`src/rtl/sp_port_arbiter.sv`:
```
// Two-requester arbiter for the single register-file port: IDLE -> GNT (access) -> ACK (pulse).
// Ties go to requester 1 unless SP_ARB_ROUND_ROBIN_EN is defined, which alternates on the last winner.
module sp_port_arbiter #(
    parameter int DATA_WIDTH = 8,
    parameter int BUS_WIDTH  = 16,
    parameter int ADDR_WIDTH = 32,
    parameter int STRB_WIDTH = BUS_WIDTH / DATA_WIDTH
) (
    input  logic                  clk_i,
    input  logic                  rst_i,
    input  logic [1:0]            req_i,
    input  logic [1:0]            we_i,
    input  logic [ADDR_WIDTH-1:0] addr0_i,
    input  logic [ADDR_WIDTH-1:0] addr1_i,
    input  logic [BUS_WIDTH-1:0]  wdata0_i,
    input  logic [BUS_WIDTH-1:0]  wdata1_i,
    input  logic [STRB_WIDTH-1:0] strb0_i,
    input  logic [STRB_WIDTH-1:0] strb1_i,
    input  logic                  lock_i,
    input  logic [BUS_WIDTH-1:0]  mem_rdata_i,
    output logic                  mem_en_o,
    output logic                  mem_we_o,
    output logic [ADDR_WIDTH-1:0] mem_addr_o,
    output logic [BUS_WIDTH-1:0]  mem_wdata_o,
    output logic [STRB_WIDTH-1:0] mem_strb_o,
    output logic [1:0]            gnt_o,
    output logic [1:0]            ack_o,
    output logic [BUS_WIDTH-1:0]  rdata_o,
    output logic                  busy_o
);

    typedef enum logic [1:0] {
        ST_IDLE = 2'd0,
        ST_GNT  = 2'd1,
        ST_ACK  = 2'd2
    } state_t;

    state_t                 state_q, state_d;
    logic                   owner_q, owner_d;
    logic [1:0]             gnt_q, gnt_d;
    logic [1:0]             ack_q, ack_d;
    logic                   busy_q, busy_d;
    logic [BUS_WIDTH-1:0]   rdata_q, rdata_d;

    logic [1:0]             eligible;
    logic                   tie_pick;
    logic                   sel_we;
    logic [ADDR_WIDTH-1:0]  sel_addr;
    logic [BUS_WIDTH-1:0]   sel_wdata;
    logic [STRB_WIDTH-1:0]  sel_strb;

`ifdef SP_ARB_ROUND_ROBIN_EN
    logic                   last_q, last_d;
    assign tie_pick = ~last_q;
`else
    assign tie_pick = 1'b1;
`endif

    function automatic logic [1:0] onehot(input logic idx);
        return idx ? 2'b10 : 2'b01;
    endfunction

    function automatic logic pick(input logic [1:0] elig, input logic tie);
        return (elig == 2'b11) ? tie : elig[1];
    endfunction

    // The lock only masks new selections; an access already owned by requester 0 runs to completion.
    assign eligible  = req_i & {1'b1, ~lock_i};

    assign sel_we    = owner_q ? we_i[1]  : we_i[0];
    assign sel_addr  = owner_q ? addr1_i  : addr0_i;
    assign sel_wdata = owner_q ? wdata1_i : wdata0_i;
    assign sel_strb  = owner_q ? strb1_i  : strb0_i;

    always_comb begin
        state_d = state_q;
        owner_d = owner_q;
        gnt_d   = gnt_q;
        ack_d   = 2'b00;
        busy_d  = busy_q;
        rdata_d = rdata_q;
`ifdef SP_ARB_ROUND_ROBIN_EN
        last_d  = last_q;
`endif
        unique case (state_q)
            ST_IDLE: begin
                if (|eligible) begin
                    owner_d = pick(eligible, tie_pick);
                    state_d = ST_GNT;
                    gnt_d   = onehot(owner_d);
                    busy_d  = 1'b1;
`ifdef SP_ARB_ROUND_ROBIN_EN
                    last_d  = owner_d;
`endif
                end
            end
            ST_GNT: begin
                state_d = ST_ACK;
                ack_d   = onehot(owner_q);
                if (!sel_we) begin
                    rdata_d = mem_rdata_i;
                end
            end
            ST_ACK: begin
                // The finishing owner still holds req this cycle, so only the other side is considered.
                if (eligible[~owner_q]) begin
                    owner_d = ~owner_q;
                    state_d = ST_GNT;
                    gnt_d   = onehot(~owner_q);
                    busy_d  = 1'b1;
`ifdef SP_ARB_ROUND_ROBIN_EN
                    last_d  = ~owner_q;
`endif
                end else begin
                    state_d = ST_IDLE;
                    gnt_d   = 2'b00;
                    busy_d  = 1'b0;
                end
            end
            default: begin
                state_d = ST_IDLE;
                gnt_d   = 2'b00;
                busy_d  = 1'b0;
            end
        endcase
    end

    always_ff @(posedge clk_i) begin
        if (rst_i) begin
            state_q <= ST_IDLE;
            owner_q <= 1'b0;
            gnt_q   <= 2'b00;
            ack_q   <= 2'b00;
            busy_q  <= 1'b0;
            rdata_q <= '0;
`ifdef SP_ARB_ROUND_ROBIN_EN
            last_q  <= 1'b1;
`endif
        end else begin
            state_q <= state_d;
            owner_q <= owner_d;
            gnt_q   <= gnt_d;
            ack_q   <= ack_d;
            busy_q  <= busy_d;
            rdata_q <= rdata_d;
`ifdef SP_ARB_ROUND_ROBIN_EN
            last_q  <= last_d;
`endif
        end
    end

    assign mem_en_o    = (state_q == ST_GNT);
    assign mem_we_o    = mem_en_o & sel_we;
    assign mem_addr_o  = mem_en_o ? sel_addr  : '0;
    assign mem_wdata_o = mem_en_o ? sel_wdata : '0;
    assign mem_strb_o  = mem_en_o ? sel_strb  : '0;

    assign gnt_o   = gnt_q;
    assign ack_o   = ack_q;
    assign busy_o  = busy_q;
    assign rdata_o = rdata_q;

endmodule

```
`config.mk`:
```
export PLATFORM = ihp-sg13g2
export DESIGN_NAME = sp_port_arbiter
export DESIGN_NICKNAME = d
export VERILOG_FILES = /design/src/rtl/sp_port_arbiter.sv
export SDC_FILE = /design/constraint.sdc
export NUM_CORES = 1
export LEC_CHECK = 0
export BUFFER_PORTS_ARGS = -buffer_cell sg13g2_buf_1
export CAP_MARGIN = 25
export CORE_AREA = 22 22 113 116
export DETAILED_ROUTE_END_ITERATION = 7
export DIE_AREA = 0 0 135 138
export GPL_TIMING_DRIVEN = 0
export PLACE_DENSITY = 0.87
export SETUP_SLACK_MARGIN = 0.1
export SLEW_MARGIN = 10
export SYNTH_ARGS = -nofsm -noshare
export SYNTH_HDL_FRONTEND = slang
export SYNTH_SLANG_ARGS = --single-unit
```
`constraint.sdc`:
```
create_clock -name clk_i -period 2 [get_ports clk_i]
set_input_delay 0.4 -clock clk_i [delete_from_list [all_inputs] [get_ports clk_i]]
set_output_delay 0.4 -clock clk_i [all_outputs]
set_load 0.005 [all_outputs]
```
`ihp-sg13g2_excerpts/config.mk`:
```
# Excerpt of ihp-sg13g2/config.mk
# A value set with ?= is a default, which the design's own settings replace.
export DONT_USE_CELLS += \
sg13g2_lgcp_1 \
sg13g2_sighold \
sg13g2_slgcp_1 \
sg13g2_dfrbp_2
export IO_PLACER_V ?= Metal2
export IO_PLACER_H ?= Metal3
export CORE_MARGIN ?= 17.5
export PLACE_DENSITY ?= 0.65
export MIN_ROUTING_LAYER    ?= Metal2
export MAX_ROUTING_LAYER    ?= Metal5
```
`ihp-sg13g2_excerpts/tech.lef`:
```
# Excerpt of ihp-sg13g2/lef/sg13g2_tech.lef
LAYER Metal2
  TYPE ROUTING ;
  DIRECTION VERTICAL ;
  PITCH 0.48 ;
  WIDTH 0.20 ;
END Metal2
LAYER Metal3
  TYPE ROUTING ;
  DIRECTION HORIZONTAL ;
  PITCH 0.42 ;
  WIDTH 0.20 ;
END Metal3
LAYER Metal4
  TYPE ROUTING ;
  DIRECTION VERTICAL ;
  PITCH 0.48 ;
  WIDTH 0.20 ;
END Metal4
LAYER Metal5
  TYPE ROUTING ;
  DIRECTION HORIZONTAL ;
  PITCH 0.42 ;
  WIDTH 0.20 ;
END Metal5
# Excerpt of ihp-sg13g2/lef/sg13g2_stdcell.lef
SITE CoreSite
  CLASS CORE ;
  SIZE 0.48 BY 3.78 ;
END CoreSite
```
`ihp-sg13g2_excerpts/setRC.tcl`:
```
# Excerpt of ihp-sg13g2/setRC.tcl
# kohm/um and pF/um, for estimates until the routed wires are extracted.
set_layer_rc -layer Metal2 -resistance 2.53519E-03 -capacitance 1.69121E-04
set_layer_rc -layer Metal3 -resistance 1.54329E-03 -capacitance 1.82832E-04
set_layer_rc -layer Metal4 -resistance 6.31424E-04 -capacitance 1.66454E-04
set_layer_rc -layer Metal5 -resistance 6.84051E-04 -capacitance 8.57431E-05
set_wire_rc -signal -resistance 2.07259E-03 -capacitance 1.73072E-04
set_wire_rc -clock -resistance 2.48603E-03 -capacitance 1.44812E-04
```
`ihp-sg13g2_excerpts/cells.lib`:
```
/* An excerpt, not the whole library; the values are those that the flow read. It holds, for a
   selection of cell families, the type with the most total area after synthesis (run 1). It also
   covers part of the worst setup path after layout (run 1). Delay tables are given for some arcs of
   that path, cut to the rows and columns near its slews and loads. The other tables are samples,
   cut to their first index points. Other cells, attributes and tables are omitted. */
/* ihp-sg13g2/lib/sg13g2_stdcell_typ_1p20V_25C.lib */
library (sg13g2_stdcell_typ_1p20V_25C) {
  delay_model : table_lookup;
  capacitive_load_unit (1,pf);
  leakage_power_unit : "1pW";
  time_unit : "1ns";
  voltage_unit : "1V";
  nom_temperature : 25;
  nom_voltage : 1.2;
  operating_conditions (sg13g2_stdcell_typ_1p20V_25C) {
    process : 1;
    temperature : 25;
    voltage : 1.2;
  }
  power_lut_template (POWER_7x7ds1) {
    variable_1 : input_transition_time;
    variable_2 : total_output_net_capacitance;
  }
  lu_table_template (TIMING_DELAY_7x7ds1) {
    variable_1 : input_net_transition;
    variable_2 : total_output_net_capacitance;
  }
  power_lut_template (passive_POWER_7x1ds1) {
    variable_1 : input_transition_time;
  }
  cell (sg13g2_a21oi_1) {
    area : 9.072;
    cell_leakage_power : 114.477;
    pin (Y) {
      direction : "output";
      function : "!((A1*A2)+B1)";
      timing () {
        related_pin : "A1";
        timing_sense : negative_unate;
        timing_type : combinational;
        cell_rise (TIMING_DELAY_7x7ds1) {
          index_1 ("0.0186, 0.0966, 0.174");
          index_2 ("0.001, 0.0234, 0.039");
          values ( \
            "0.0469102, 0.178703, 0.268736", \
            "0.0726478, 0.211162, 0.301619", \
            "0.0867366, 0.238452, 0.33006" \
          );
        }
      }
      internal_power () {
        related_pin : "B1";
        rise_power (POWER_7x7ds1) {
          index_1 ("0.0186, 0.0966");
          index_2 ("0.001, 0.0234, 0.039");
          values ( \
            "0.00220478, 0.00264468, 0.0026041", \
            "0.00214634, 0.00240001, 0.00244723" \
          );
        }
      }
    }
    pin (A1) {
      direction : "input";
      capacitance : 0.00301392;
    }
    pin (A2) {
      direction : "input";
      capacitance : 0.00304949;
    }
    pin (B1) {
      direction : "input";
      capacitance : 0.00287829;
    }
  }
  cell (sg13g2_buf_1) {
    area : 7.2576;
    pin (X) {
      direction : "output";
      function : "A";
      timing () {
        related_pin : "A";
        timing_sense : positive_unate;
        timing_type : combinational;
        cell_rise (TIMING_DELAY_7x7ds1) {
          index_1 ("0.0186, 0.0966, 0.174");
          index_2 ("0.001, 0.0234, 0.039");
          values ( \
            "0.0497009, 0.115315, 0.158891", \
            "0.0829743, 0.149228, 0.192875", \
            "0.103788, 0.170779, 0.214343" \
          );
        }
      }
    }
    pin (A) {
      direction : "input";
      capacitance : 0.00226339;
    }
  }
  cell (sg13g2_buf_8) {
    area : 23.5872;
    pin (X) {
      direction : "output";
      function : "A";
      timing () {
        related_pin : "A";
        timing_sense : positive_unate;
        timing_type : combinational;
        cell_rise (TIMING_DELAY_7x7ds1) {
          index_1 ("0.0186, 0.0966");
          index_2 ("0.001, 0.1872, 0.312");
          values ( \
            "0.0558704, 0.128711, 0.172578", \
            "0.0936785, 0.167695, 0.211413" \
          );
        }
      }
    }
    pin (A) {
      direction : "input";
      capacitance : 0.00856578;
    }
  }
  cell (sg13g2_dfrbpq_1) {
    area : 48.9888;
    cell_leakage_power : 510.516;
    pin (Q) {
      direction : "output";
      function : "IQ";
      timing () {
        related_pin : "CLK";
        timing_sense : non_unate;
        timing_type : rising_edge;
        cell_rise (TIMING_DELAY_7x7ds1) {
          index_1 ("0.0186, 0.0966");
          index_2 ("0.001, 0.0234");
          values ( \
            "0.156312, 0.221556", \
            "0.193883, 0.259702" \
          );
        }
      }
    }
    pin (CLK) {
      direction : "input";
      capacitance : 0.00276968;
      internal_power () {
        rise_power (passive_POWER_7x1ds1) {
          index_1 ("0.0186, 0.0966");
          values ( \
            "0.0110468, 0.0106605" \
          );
        }
      }
    }
    pin (D) {
      direction : "input";
      capacitance : 0.00141962;
    }
    pin (RESET_B) {
      direction : "input";
      capacitance : 0.00508666;
    }
    ff (IQ,IQN) {
      clear : "RESET_B'";
      clocked_on : "CLK";
      next_state : "D";
    }
  }
  cell (sg13g2_nand2_1) {
    area : 7.2576;
    pin (Y) {
      direction : "output";
      function : "!(A*B)";
      timing () {
        related_pin : "A";
        timing_sense : negative_unate;
        timing_type : combinational;
        cell_fall (TIMING_DELAY_7x7ds1) {
          index_1 ("0.0966, 0.174");
          index_2 ("0.001, 0.0234");
          values ( \
            "0.0529312, 0.165599", \
            "0.0657727, 0.201198" \
          );
        }
      }
    }
    pin (A) {
      direction : "input";
      capacitance : 0.00288593;
    }
    pin (B) {
      direction : "input";
      capacitance : 0.00297812;
    }
  }
  cell (sg13g2_nand2b_1) {
    area : 9.072;
    cell_leakage_power : 128.618;
    pin (Y) {
      direction : "output";
      function : "!(!A_N*B)";
    }
    pin (A_N) {
      direction : "input";
      capacitance : 0.00224218;
    }
    pin (B) {
      direction : "input";
      capacitance : 0.00302537;
    }
  }
}
```
After elaboration in Yosys (flattened, before gate mapping)
Cells that the tools add are included.

storage, ports and cells
  register bits = 24
  bits of input ports = 123
  output and inout bits = 73
  logic and storage cells = 50

cells by class
  order comparisons = 1
  equal/unequal tests = 5
  mux-type cells = 25
  bitwise gates (word level) = 6
  reduce and logical (&&, ||, !) cells = 7

operator list
  cell                  count
  $mux W32              2
  $mux W16              2
  $mux W2               8
  $pmux W2 S3           2
  $mux W1               9
  $eq A2 B2 Y1 const B  2
  $ne A2 B2 Y1 const B  2
  $not A1 Y1            4
  $reduce_and A2 Y1     2
  $reduce_or A2 Y1      2
  $pmux W1 S3           1
  $reduce_and A3 Y1     1
  $and A2 B2 Y2         1
  $eq A2 B1 Y1 const B  1
  $logic_not A2 Y1      1
  $lt A1 B2 Y1 const B  1
  $pmux W1 S2           1
  $reduce_bool A2 Y1    1
  $and A1 B1 Y1         1

Depth between registers and ports, before layout
Gate-level depths: netlist (run 1).

  depth after elaboration = 7
  mapped depth = 5
  gate-level depth less buffers = 3

Least setup slack after synthesis (run 1)
Ideal clock, no wire load.

  path type = register to output
  from = register owner_q
  to = output mem_addr_o[0]
  data arrival time = 0.684 ns
  required time = 1.600 ns
  slack = 0.916 ns
  cell stages (with the launch flop) = 6
  path buffers = 3
  path through = dfrbpq_1 buf_8 buf_1 buf_1 nand2_1 a21oi_1

between the ends
  longest elaborated chain between the ends = 2

ends and longest elaborated chain
  item                    line  source
  start, declared         39    logic owner_q, owner_d;
  start signal, assigned  141   owner_q <= owner_d;
  $mux W32                71    assign sel_addr = owner_q ? addr1_i : addr0_i;
  $mux W32                154   assign mem_addr_o = mem_en_o ? sel_addr : '0;
  end, declared           23    output logic [ADDR_WIDTH-1:0] mem_addr_o,

Every way passes these cells.

Final worst setup path (run 1)
  from = register owner_q
  to = output mem_wdata_o[15]

between the ends
  longest elaborated chain between the ends = 2

ends and longest elaborated chain
  item           line  source
  $mux W16       72    assign sel_wdata = owner_q ? wdata1_i : wdata0_i;
  $mux W16       155   assign mem_wdata_o = mem_en_o ? sel_wdata : '0;
  end, declared  24    output logic [BUS_WIDTH-1:0] mem_wdata_o,

Every way passes these cells.

Use of the excerpt's cells after synthesis (run 1)
cells by type
  library cell                   count  total area (um^2)
  dfrbpq_1                       24     1,175.7
  a21oi_1                        53     480.8
  nand2b_1                       53     480.8
  nand2_1                        52     377.4
  buf_1                          21     152.4
  buf_8                          2      47.2
  types not in the excerpt (15)  74     834.6
  total                          279    3,549.0

Cell delays on the worst setup path of the routed design (run 1)
With extracted wires. A load is pins plus wire; the timer also models wire resistance, so a delay can differ from the table's value at that load.

start of the path
  path type = register to output
  launch clock arrival = 0.1899 ns

arc by arc
  library cell  arc       edges         wire delay to the input (ns)  slew at the input (ns)  load capacitance (pF)  cell delay (ns)
  dfrbpq_1      CLK -> Q  rise -> rise  0.0000                        0.0419                  0.0093                 0.1916
  buf_8         A -> X    rise -> rise  0.0000                        0.0473                  0.0448                 0.0868
  buf_1         A -> X    rise -> rise  0.0005                        0.0354                  0.0144                 0.0962
  buf_1         A -> X    rise -> rise  0.0001                        0.0668                  0.0342                 0.1664
  buf_1         A -> X    rise -> rise  0.0004                        0.1451                  0.0163                 0.1415
  buf_1         A -> X    rise -> rise  0.0001                        0.0760                  0.0326                 0.1659
  nand2_1       A -> Y    rise -> fall  0.0002                        0.1388                  0.0053                 0.0837
  a21oi_1       A1 -> Y   fall -> rise  0.0000                        0.0607                  0.0065                 0.0938
  buf_1         A -> X    rise -> rise  0.0001                        0.0910                  0.0098                 0.1066

at the end point
  data arrival time = 1.3239 ns
  required time = 1.6000 ns
  slack = 0.2761 ns

==> results of run 1 <==
-- cells in the final DEF (no fill, tap or decap), drive strengths merged --
master	instances
or4	1
mux2	17
tiehi	24
and3	1
and2	2
nor2	2
nor2b	36
nor3	2
dfrbpq	24
inv	3
buf	245
a21oi	53
or3	1
a221oi	1
nand2b	53
nand3b	1
nand2	52
o21ai	5
-- critical path: cells and delay by family (launching register included) --
| kind | cells | cell delay (ns) |
|---|---|---|
| buffers and inverters | 6 | 0.78 |
| flip-flops | 1 | 0.19 |
| AO/OA/AOI/OAI | 1 | 0.09 |
| AND/OR/NAND/NOR | 1 | 0.08 |
-- power groups by stage --
stage                     combinational (W)  clock [W]  sequential, W
after floorplan                    0.000169          0       0.000692
after global placement             0.000290          0       0.000693
after detailed placement           0.000316          0       0.000694
after CTS                          0.000318   0.000198       0.000686
after global routing               0.000351   0.000215       0.000686
final                              0.000318   0.000193       0.000685
-- cell type report --
class | count | share of cell area
Clock buffer | 5 | 0.0136
Multi-Input combinational cell | 227 | 0.400
Buffer | 24 | 0.0390
Tie cell | 24 | 0.0325
Sequential cell | 24 | 0.220
Timing Repair Buffer | 216 | 0.293
Inverter | 3 | 0.00305
-- metal layers --
metal	global-route usage	vias up	share of wire	routed length (µm)
Metal3	0.143	65	0.46	5970
Metal5	0	-	0	0
Metal1	-	1391	-	-
Metal4	0	0	0.025	327
Metal2	0.238	1155	0.52	6810
-- flip-flops by register name, indices dropped and copies added (netlist names) --
name,count
rdata_o,16
ack_o,2
gnt_o,2
state_q,2
busy_o,1
owner_q,1
-- cells in the mapped netlist, drive strengths merged --
master	n	area, µm²
nor2	2	18.1
nand2	52	377
nor2b	36	327
nand3b	1	12.7
or4	1	14.5
and3	1	12.7
buf	24	209
a221oi	1	14.5
or3	1	12.7
mux2	17	308
a21oi	53	481
nand2b	53	481
and2	2	18.1
tiehi	1	7.26
inv	3	16.3
dfrbpq	24	1180
o21ai	5	45.4
nor3	2	18.1
-- worst max path at each step --
stage / startpoint / to / slack, ns / cells past startpoint
2_1_floorplan: owner_q / mem_addr_o[0] / 0.92 / 5
4_1_cts: owner_q / mem_wdata_o[15] / 0.24 / 8
6_report: owner_q / mem_wdata_o[15] / 0.28 / 8
3_5_place_dp: owner_q / mem_wdata_o[15] / 0.46 / 8
5_1_grt: owner_q / mem_wdata_o[11] / 0.12 / 8
3_3_place_gp: owner_q / mem_wdata_o[6] / 0.66 / 6
-- kinds of logic after synthesis --
group                  after synthesis  synth area share
AO/OA/AOI/OAI                       59             0.152
flip-flops                          24             0.331
other                                1           0.00204
AND/OR/NAND/NOR                    151             0.364
multiplexers                        17            0.0869
buffers and inverters               27            0.0634
-- metrics by stage --
stage          instances  utilization
5_1_grt              523        0.651
4_1_cts              523        0.651
3_3_place_gp         496        0.623
6_report             523        0.651
2_1_floorplan        302            -
3_5_place_dp         518        0.642
==> flow_metrics.py, run 1 <==
metrics = {
    "timing": {
        "finalSetupViolations": 0,
        "fin_ws_ns": 0.276,
        "final-max-slew-violation-count": 0,
        "rsz0062_at_grt": "no",
        "fmax_mhz": 580,
        "whs_ns": 0.317,
        "timing.final.crit_share": 0.862,
        "worstMarginPinSlew_ns": 0.236,
        "fanout_violations": 0,
        "hold_viol": 0,
        "period_needed_ns": 1.72,
        "maxSlewHeadroom": 0.906,
        "tns_ns": 0,
        "skew_ns": 0.00430,
    },
    "clock_network": {
        "cts-root-buf": "buf_4",
        "path_clk_slew_ns": 0.04,
        "clkSinkCount": 24,
        "hold_buffers": 0,
        "cts_made_buffers": 5,
        "ctsResizeCount": 0,
        "post-cts-setup-buffers": 0,
        "cts_tree": "built",
        "htreeDepth": 2,
        "clkLatencyLatePin_ns": 0.19,
        "clock_path_buffers": 2,
    },
    "setup_path": {
        "path_cells": "buf_8, buf_1, buf_1, buf_1, buf_1, nand2_1, a21oi_1, buf_1",
        "cpMostUsedCell": "buf_1",
        "r2r-start": "state_q[1]",
        "worstSetupEndpointType": "output port",
        "rrSetupSlack_ns": 0.52,
        "critPathLaunchType": "register",
        "crit_type": "register to output port",
        "cp.required_ns": 1.60,
        "worstPathArrival_ns": 1.32,
        "r2r-end": "rdata_o[14]",
        "critPathMaxStageDelay_ns": 0.19,
        "critPathSlowestCell": "dfrbpq_1",
        "crit_fanout": 8,
        "ff2ff_path_depth": 7,
    },
    "floorplanning": {
        "core.rowCount": 24,
        "coreArea_um2": 8230,
        "tapCellCount": 0,
        "die-area_um2": 18600,
        "die-height_um": 138,
        "ios": 196,
        "fp.dieW_um": 135,
        "initial_core_util": 0.431,
    },
    "layout": {
        "fin_area_um2": 5360,
        "multi_input_area_um2": 2140,
        "seq_area_um2": 1180,
        "nets": 648,
        "drive_above_1_share": 0.0172,
        "fillers": 458,
        "area_growth_pct": 50.9,
        "antenna_cells": 0,
    },
    "routing": {
        "ant_nets": 0,
        "viasPerCell": 4.99,
        "wl_per_cell_um": 25.1,
        "vias": 2611,
        "drt-pass1-iter-count": 4,
        "routed_wl_um": 13100,
        "remaining_drc_errors": 0,
        "first_iter_violations": 156,
    },
    "power_and_ir_drop": {
        "pwr-share-seq": 0.573,
        "intPower_w": 0.000930,
        "combPwrFrac": 0.266,
        "switchingPower_w": 0.000266,
        "power_leakage_nw": 202,
        "clockPowerShare": 0.161,
        "p_sw_frac": 0.223,
        "ir_drop_uv": 3840,
        "pwr_density_cell_nw_per_um2": 223,
        "power.total_w": 0.00120,
    },
    "min_path": {
        "min-delay-start": "busy_o",
        "hold_class": "register to register",
        "hold_end": "busy_o",
        "hold_depth": 2,
    },
    "placed_design": {
        "place.detailed.hpwl_um": 11700,
        "placed_cell_area_um2": 5280,
        "numPortBuffers": 194,
        "dp_slack_ns": 0.464,
        "place_congestion": 0.609,
    },
    "synthesis": {
        "yosys_warnings": 1,
        "syn-mean-instance-area_um2": 12.7,
        "ys_seq_area_frac": 0.331,
        "syn_inst": 279,
        "yosysUniqueCellTypes": 21,
        "syn-cell-area_um2": 3550,
        "synth-seq-cells": 24,
    },
    "global_route": {
        "antenna_found_initial": 0,
        "grt_overflow": 0,
        "grt_util_all_layers": 0.0929,
        "grt_pass1_vias": 2530,
        "grt_pass1_wl_um": 18800,
        "grt_max_degree": 9,
    },
    "outcome": {
        "status": "finished, final reports clean",
    },
    "flow_run": {
        "maxCapViolCount": 0,
    },
}
Power figures use the tool's default switching activity.
==> run 2, diff against run 1 <==
--- a/config.mk
+++ b/config.mk
@@ -12,6 +12,7 @@
 export DIE_AREA = 0 0 135 138
 export GPL_TIMING_DRIVEN = 0
 export PLACE_DENSITY = 0.87
+export REMOVE_ABC_BUFFERS = 1
 export SETUP_SLACK_MARGIN = 0.1
 export SLEW_MARGIN = 10
 export SYNTH_ARGS = -nofsm -noshare
==> run 2 against run 1 <==
  * Clock power down 3%
  * Count of clock-buffer cells in the layout unchanged
  * Fmax down 1.4%
  * Clock skew down 0.0022 ns
  * Sequential cell count unchanged
==> flow_metrics.py, run 2 (synthesis results as in run 1) <==
metrics = {
    "floorplanning": {
        "die-area_um2": 18600,
        "die-height_um": 138,
        "ios": 196,
        "tapCellCount": 0,
        "coreArea_um2": 8230,
        "initial_core_util": 0.431,
        "fp.dieW_um": 135,
        "core.rowCount": 24,
    },
    "placed_design": {
        "placed_cell_area_um2": 5190,
        "place_congestion": 0.627,
        "place.detailed.hpwl_um": 11500,
        "numPortBuffers": 195,
        "placed_cells": 510,
    },
    "clock_network": {
        "htreeDepth": 2,
        "path_clk_slew_ns": 0.04,
        "clkLatencyLatePin_ns": 0.19,
        "cts-root-buf": "buf_4",
        "cts_tree": "built",
        "cts_made_buffers": 5,
        "clock_path_buffers": 2,
        "clkSinkCount": 24,
        "hold_buffers": 0,
    },
    "global_route": {
        "grt_pass1_wl_um": 18400,
        "antenna_found_initial": 0,
        "grt_util_all_layers": 0.0919,
        "grt_max_degree": 9,
        "grt_overflow": 0,
        "grt_pass1_vias": 2478,
    },
    "routing": {
        "remaining_drc_errors": 0,
        "wl_metal2_um": 7940,
        "drt-pass1-iter-count": 4,
        "viasPerCell": 4.94,
        "wl_per_cell_um": 25.0,
        "wl_metal4_um": 388,
        "dr.max_layer_used": "Metal4",
        "vias": 2544,
        "first_iter_violations": 136,
        "routed_wl_um": 12900,
        "wl_metal3_um": 4540,
        "ant_nets": 0,
    },
    "setup_path": {
        "cpMostUsedCell": "buf_1",
        "worstSetupEndpointType": "output port",
        "crit_type": "register to output port",
        "worstPathArrival_ns": 1.35,
        "cp.required_ns": 1.60,
        "crit_fanout": 8,
        "path_cells": "buf_1, buf_1, buf_1, buf_1, buf_2, nand2_1, a21oi_1, buf_1",
        "critPathMaxStageDelay_ns": 0.20,
        "cp.depth": 8,
        "r2r-start": "owner_q",
        "ff2ff_path_depth": 7,
        "crit_start": "owner_q",
        "critPathBufInv": 6,
        "crit_family": "buffers and inverters",
        "critPathLaunchType": "register",
        "critPathSlowestCell": "dfrbpq_1",
    },
    "layout": {
        "final_common_cell": "buf_1",
        "largest_register_ffs": 16,
        "fin_area_um2": 5270,
        "final_core_utilization": 0.640,
        "stdcell_count": 515,
        "drive_above_1_share": 0.0175,
        "nets": 640,
        "final_cell_mix": "buf_1, nand2b_1, a21oi_1",
        "area_growth_pct": 48.5,
        "antenna_cells": 0,
    },
    "timing": {
        "rsz0062_at_grt": "no",
        "tns_ns": 0,
        "fmax_mhz": 572,
        "period_needed_ns": 1.75,
        "final-max-slew-violation-count": 0,
        "worstMarginPinSlew_ns": 0.237,
        "maxSlewHeadroom": 0.906,
        "skew_ns": 0.00211,
        "hold_viol": 0,
        "timing.final.crit_share": 0.874,
        "fanout_violations": 0,
        "finalSetupViolations": 0,
    },
    "power_and_ir_drop": {
        "switchingPower_w": 0.000257,
        "p_sw_frac": 0.218,
        "pwr_density_cell_nw_per_um2": 224,
        "power_leakage_nw": 206,
        "combPwrFrac": 0.260,
        "ir_drop_uv": 2110,
        "pwr-share-seq": 0.581,
        "clockPowerShare": 0.159,
        "power.total_w": 0.00118,
        "intPower_w": 0.000922,
    },
    "min_path": {
        "min-delay-start": "gnt_o[0]",
        "hold_depth": 2,
        "hold_class": "register to register",
    },
    "outcome": {
        "status": "finished, final reports clean",
    },
    "flow_run": {
        "maxCapViolCount": 0,
    },
}
## run 2: worst register-to-register path, delay by kind of cell, from the launching register on
| family | cells | stage delay (ns) |
|---|---|---|
| mux | 2 | 0.43 |
| buf+inv | 4 | 0.65 |
| simple gates | 1 | 0.07 |
| flops | 1 | 0.20 |
## run 2: through the flow
step | worst slack (ns) | hold slack (ns)
detailed placement | 0.363 | 0.310
floorplan | 0.0790 | 0.293
global placement | -0.414 | 0.306
CTS | 0.148 | 0.323
global route | 0.126 | 0.360
finish | 0.251 | 0.329
## run 2: layout make-up
type / count / area, µm²
Clock buffer: 5 / 72.6
Fill cell: 465 / 2960
Inverter: 3 / 16.3
Multi-Input combinational cell: 227 / 2140
Sequential cell: 24 / 1180
Tie cell: 24 / 174
Timing Repair Buffer: 232 / 1690
## run 2: path summary, 6_finish.rpt
path	to	slack [ns]
setup / recovery	mem_wdata_o[8]	0.25
hold / removal	gnt_o[0]	0.33
setup reg to reg	rdata_o[14]	0.54
hold reg to reg	gnt_o[0]	0.33
## run 2: layer usage
metal   global-route usage  up-vias
Metal5                   0        -
Metal4                   0        0
Metal3               0.116       73
Metal2               0.268     1103
Metal1                   -     1368
## run 2: power by group through the flow
stage,Clock [W],Sequential (W),Combinational (W)
2_1_floorplan,0,0.000709,0.000153
3_3_place_gp,0,0.000714,0.000281
3_5_place_dp,0,0.000694,0.000303
4_1_cts,0.000193,0.000686,0.000305
5_1_grt,0.000207,0.000687,0.000339
6_report,0.000188,0.000686,0.000306
## run 2: what timing repair did
action | in CTS | in global routing
endpoints found under the setup margin | 0 | 12
gates resized for setup | 0 | 3
hold endpoints to repair | 0 | 0
setup buffers | 0 | 0
==> run 3, diff against run 2 <==
--- a/config.mk
+++ b/config.mk
@@ -7,11 +7,11 @@
 export LEC_CHECK = 0
 export BUFFER_PORTS_ARGS = -buffer_cell sg13g2_buf_1
 export CAP_MARGIN = 25
-export CORE_AREA = 22 22 113 116
+export CORE_AREA = 22 22 121 124
 export DETAILED_ROUTE_END_ITERATION = 7
-export DIE_AREA = 0 0 135 138
+export DIE_AREA = 0 0 143 146
 export GPL_TIMING_DRIVEN = 0
-export PLACE_DENSITY = 0.87
+export PLACE_DENSITY = 0.78
 export REMOVE_ABC_BUFFERS = 1
 export SETUP_SLACK_MARGIN = 0.1
 export SLEW_MARGIN = 10
==> constraint.sdc (replaced) <==
create_clock -name clk_i -period 1.5 [get_ports clk_i]
set_input_delay 0.3 -clock clk_i [delete_from_list [all_inputs] [get_ports clk_i]]
set_output_delay 0.3 -clock clk_i [all_outputs]
set_load 0.005 [all_outputs]
==> run 3 against run 2 <==
  * Wire length is 2.4% lower
  * Cell count is 0.19% lower
  * Clock skew increased by 0.0045 ns
  * Sequential cell count did not move
  * Count of clock-buffer cells in the layout unchanged
  * First-iteration DRC count decreased by 25%
  * Sequential power up 33%
  * Combinational power increased by 39%
  * Die area up 12%
  * Global-route usage decreased by 1.1 points
  * Register-to-register slack worse by 0.32 ns
==> flow_metrics.py, run 3 (synthesis results as in run 1) <==
metrics = {
    "outcome": {
        "status": "finished, final reports clean",
    },
    "setup_path": {
        "critPathLaunchType": "register",
        "ff2ff_path_depth": 7,
        "cp.required_ns": 1.20,
        "crit_start": "owner_q",
        "worstSetupEndpointType": "output port",
        "crit_fanout": 8,
        "rrSetupSlack_ns": 0.22,
        "r2r-start": "owner_q",
        "crit_type": "register to output port",
        "worstPathArrival_ns": 1.02,
    },
    "clock_network": {
        "clock_path_buffers": 2,
        "cts_tree": "built",
        "clkLatencyLatePin_ns": 0.19,
        "hold_buffers": 0,
        "clkSinkCount": 24,
        "ctsResizeCount": 11,
        "path_clk_slew_ns": 0.05,
        "cts-root-buf": "buf_4",
        "htreeDepth": 2,
        "post-cts-setup-buffers": 0,
        "cts_made_buffers": 5,
    },
    "power_and_ir_drop": {
        "power.total_w": 0.00160,
        "pwr_density_cell_nw_per_um2": 298,
        "switchingPower_w": 0.000350,
        "ir_drop_uv": 2570,
        "combPwrFrac": 0.266,
        "power_leakage_nw": 291,
        "p_sw_frac": 0.219,
        "clockPowerShare": 0.163,
        "pwr-share-seq": 0.571,
        "intPower_w": 0.00125,
    },
    "min_path": {
        "hold_class": "register to register",
        "min-delay-start": "busy_o",
        "hold_depth": 2,
    },
    "routing": {
        "routed_wl_um": 12600,
        "wl_per_cell_um": 24.4,
        "wl_metal2_um": 6900,
        "vias": 2531,
        "wl_metal3_um": 5340,
        "drt-pass1-iter-count": 4,
        "dr.max_layer_used": "Metal4",
        "ant_nets": 0,
        "wl_metal4_um": 315,
        "remaining_drc_errors": 0,
        "viasPerCell": 4.92,
        "first_iter_violations": 102,
    },
    "layout": {
        "largest_register_ffs": 16,
        "drive_above_1_share": 0.0545,
        "final_common_cell": "buf_1",
        "antenna_cells": 0,
        "final_core_utilization": 0.552,
        "final_cell_mix": "buf_1, a21oi_1, nand2_1, nand2b_1, nor2b_1",
        "nets": 639,
        "area_growth_pct": 51.1,
    },
    "floorplanning": {
        "die-area_um2": 20900,
        "tapCellCount": 0,
        "die-height_um": 146,
        "coreArea_um2": 9720,
        "initial_core_util": 0.365,
        "ios": 196,
        "fp.dieW_um": 143,
        "core.rowCount": 26,
    },
    "placed_design": {
        "dp_slack_ns": -0.130,
        "place_congestion": 0.645,
        "numPortBuffers": 195,
        "place.detailed.hpwl_um": 11300,
    },
    "timing": {
        "fin_ws_ns": 0.177,
        "skew_ns": 0.00664,
        "rsz0062_at_grt": "yes",
        "period_needed_ns": 1.32,
        "timing.final.crit_share": 0.882,
        "hold_viol": 0,
        "final-max-slew-violation-count": 0,
        "whs_ns": 0.344,
        "finalSetupViolations": 0,
        "fanout_violations": 0,
        "fmax_mhz": 756,
        "maxSlewHeadroom": 0.938,
        "worstMarginPinSlew_ns": 0.157,
    },
    "global_route": {
        "grt_max_degree": 9,
        "grt_pass1_wl_um": 18500,
        "grt_pass1_vias": 2599,
        "antenna_found_initial": 0,
        "grt_util_all_layers": 0.0810,
        "grt_overflow": 0,
    },
    "flow_run": {
        "maxCapViolCount": 0,
    },
}
==> run 3: cell types whose count changed in the layout (fill, tap and decap cells not counted), sizes merged <==
| cell | change |
|---|---|
| buf | -1 |
==> run 3: final timing paths <==
path	endpoint
worst min-delay path	busy_o
worst min register to register	busy_o
worst max-delay path	mem_wdata_o[6]
worst max register to register	rdata_o[2]
==> run 3: critical path: stages (launching register included) <==
cell	delay, ns
dfrbpq_1	0.20
buf_8	0.09
buf_4	0.10
buf_4	0.11
buf_4	0.11
nand2b_1	0.07
a21oi_1	0.06
buf_1	0.10
==> run 3: power groups by stage <==
| stage | sequential (W) | clock, W | combinational [W] |
|---|---|---|---|
| global placement | 0.000951 | 0 | 0.000374 |
| detailed placement | 0.000924 | 0 | 0.000401 |
| finish | 0.000914 | 0.000261 | 0.000425 |
| CTS | 0.000913 | 0.000265 | 0.000409 |
| floorplan | 0.000945 | 0 | 0.000204 |
| global route | 0.000915 | 0.000285 | 0.000474 |
==> run 3: through the flow <==
step | setup TNS, ns | area [µm²] | cells
6_report | 0 | 5360 | 514
5_1_grt | 0 | 5360 | 514
4_1_cts | 0 | 5280 | 514
3_5_place_dp | -0.916 | 5180 | 509
3_3_place_gp | -38.34 | 4920 | 473
2_1_floorplan | -8.61 | 3510 | 278
==> run 3: cell type report <==
type,instances,area [µm²]
repair buffers,231,1780
fillers,604,4360
clock buffers,5,72.6
flip-flops and latches,24,1180
tie cells,24,174
multi-input cells,227,2150
inverters,3,16.3
==> run 3: layer usage <==
metal	track usage	up-vias
Metal5	0	-
Metal2	0.210	1102
Metal3	0.122	62
Metal4	0.00155	0
Metal1	-	1367
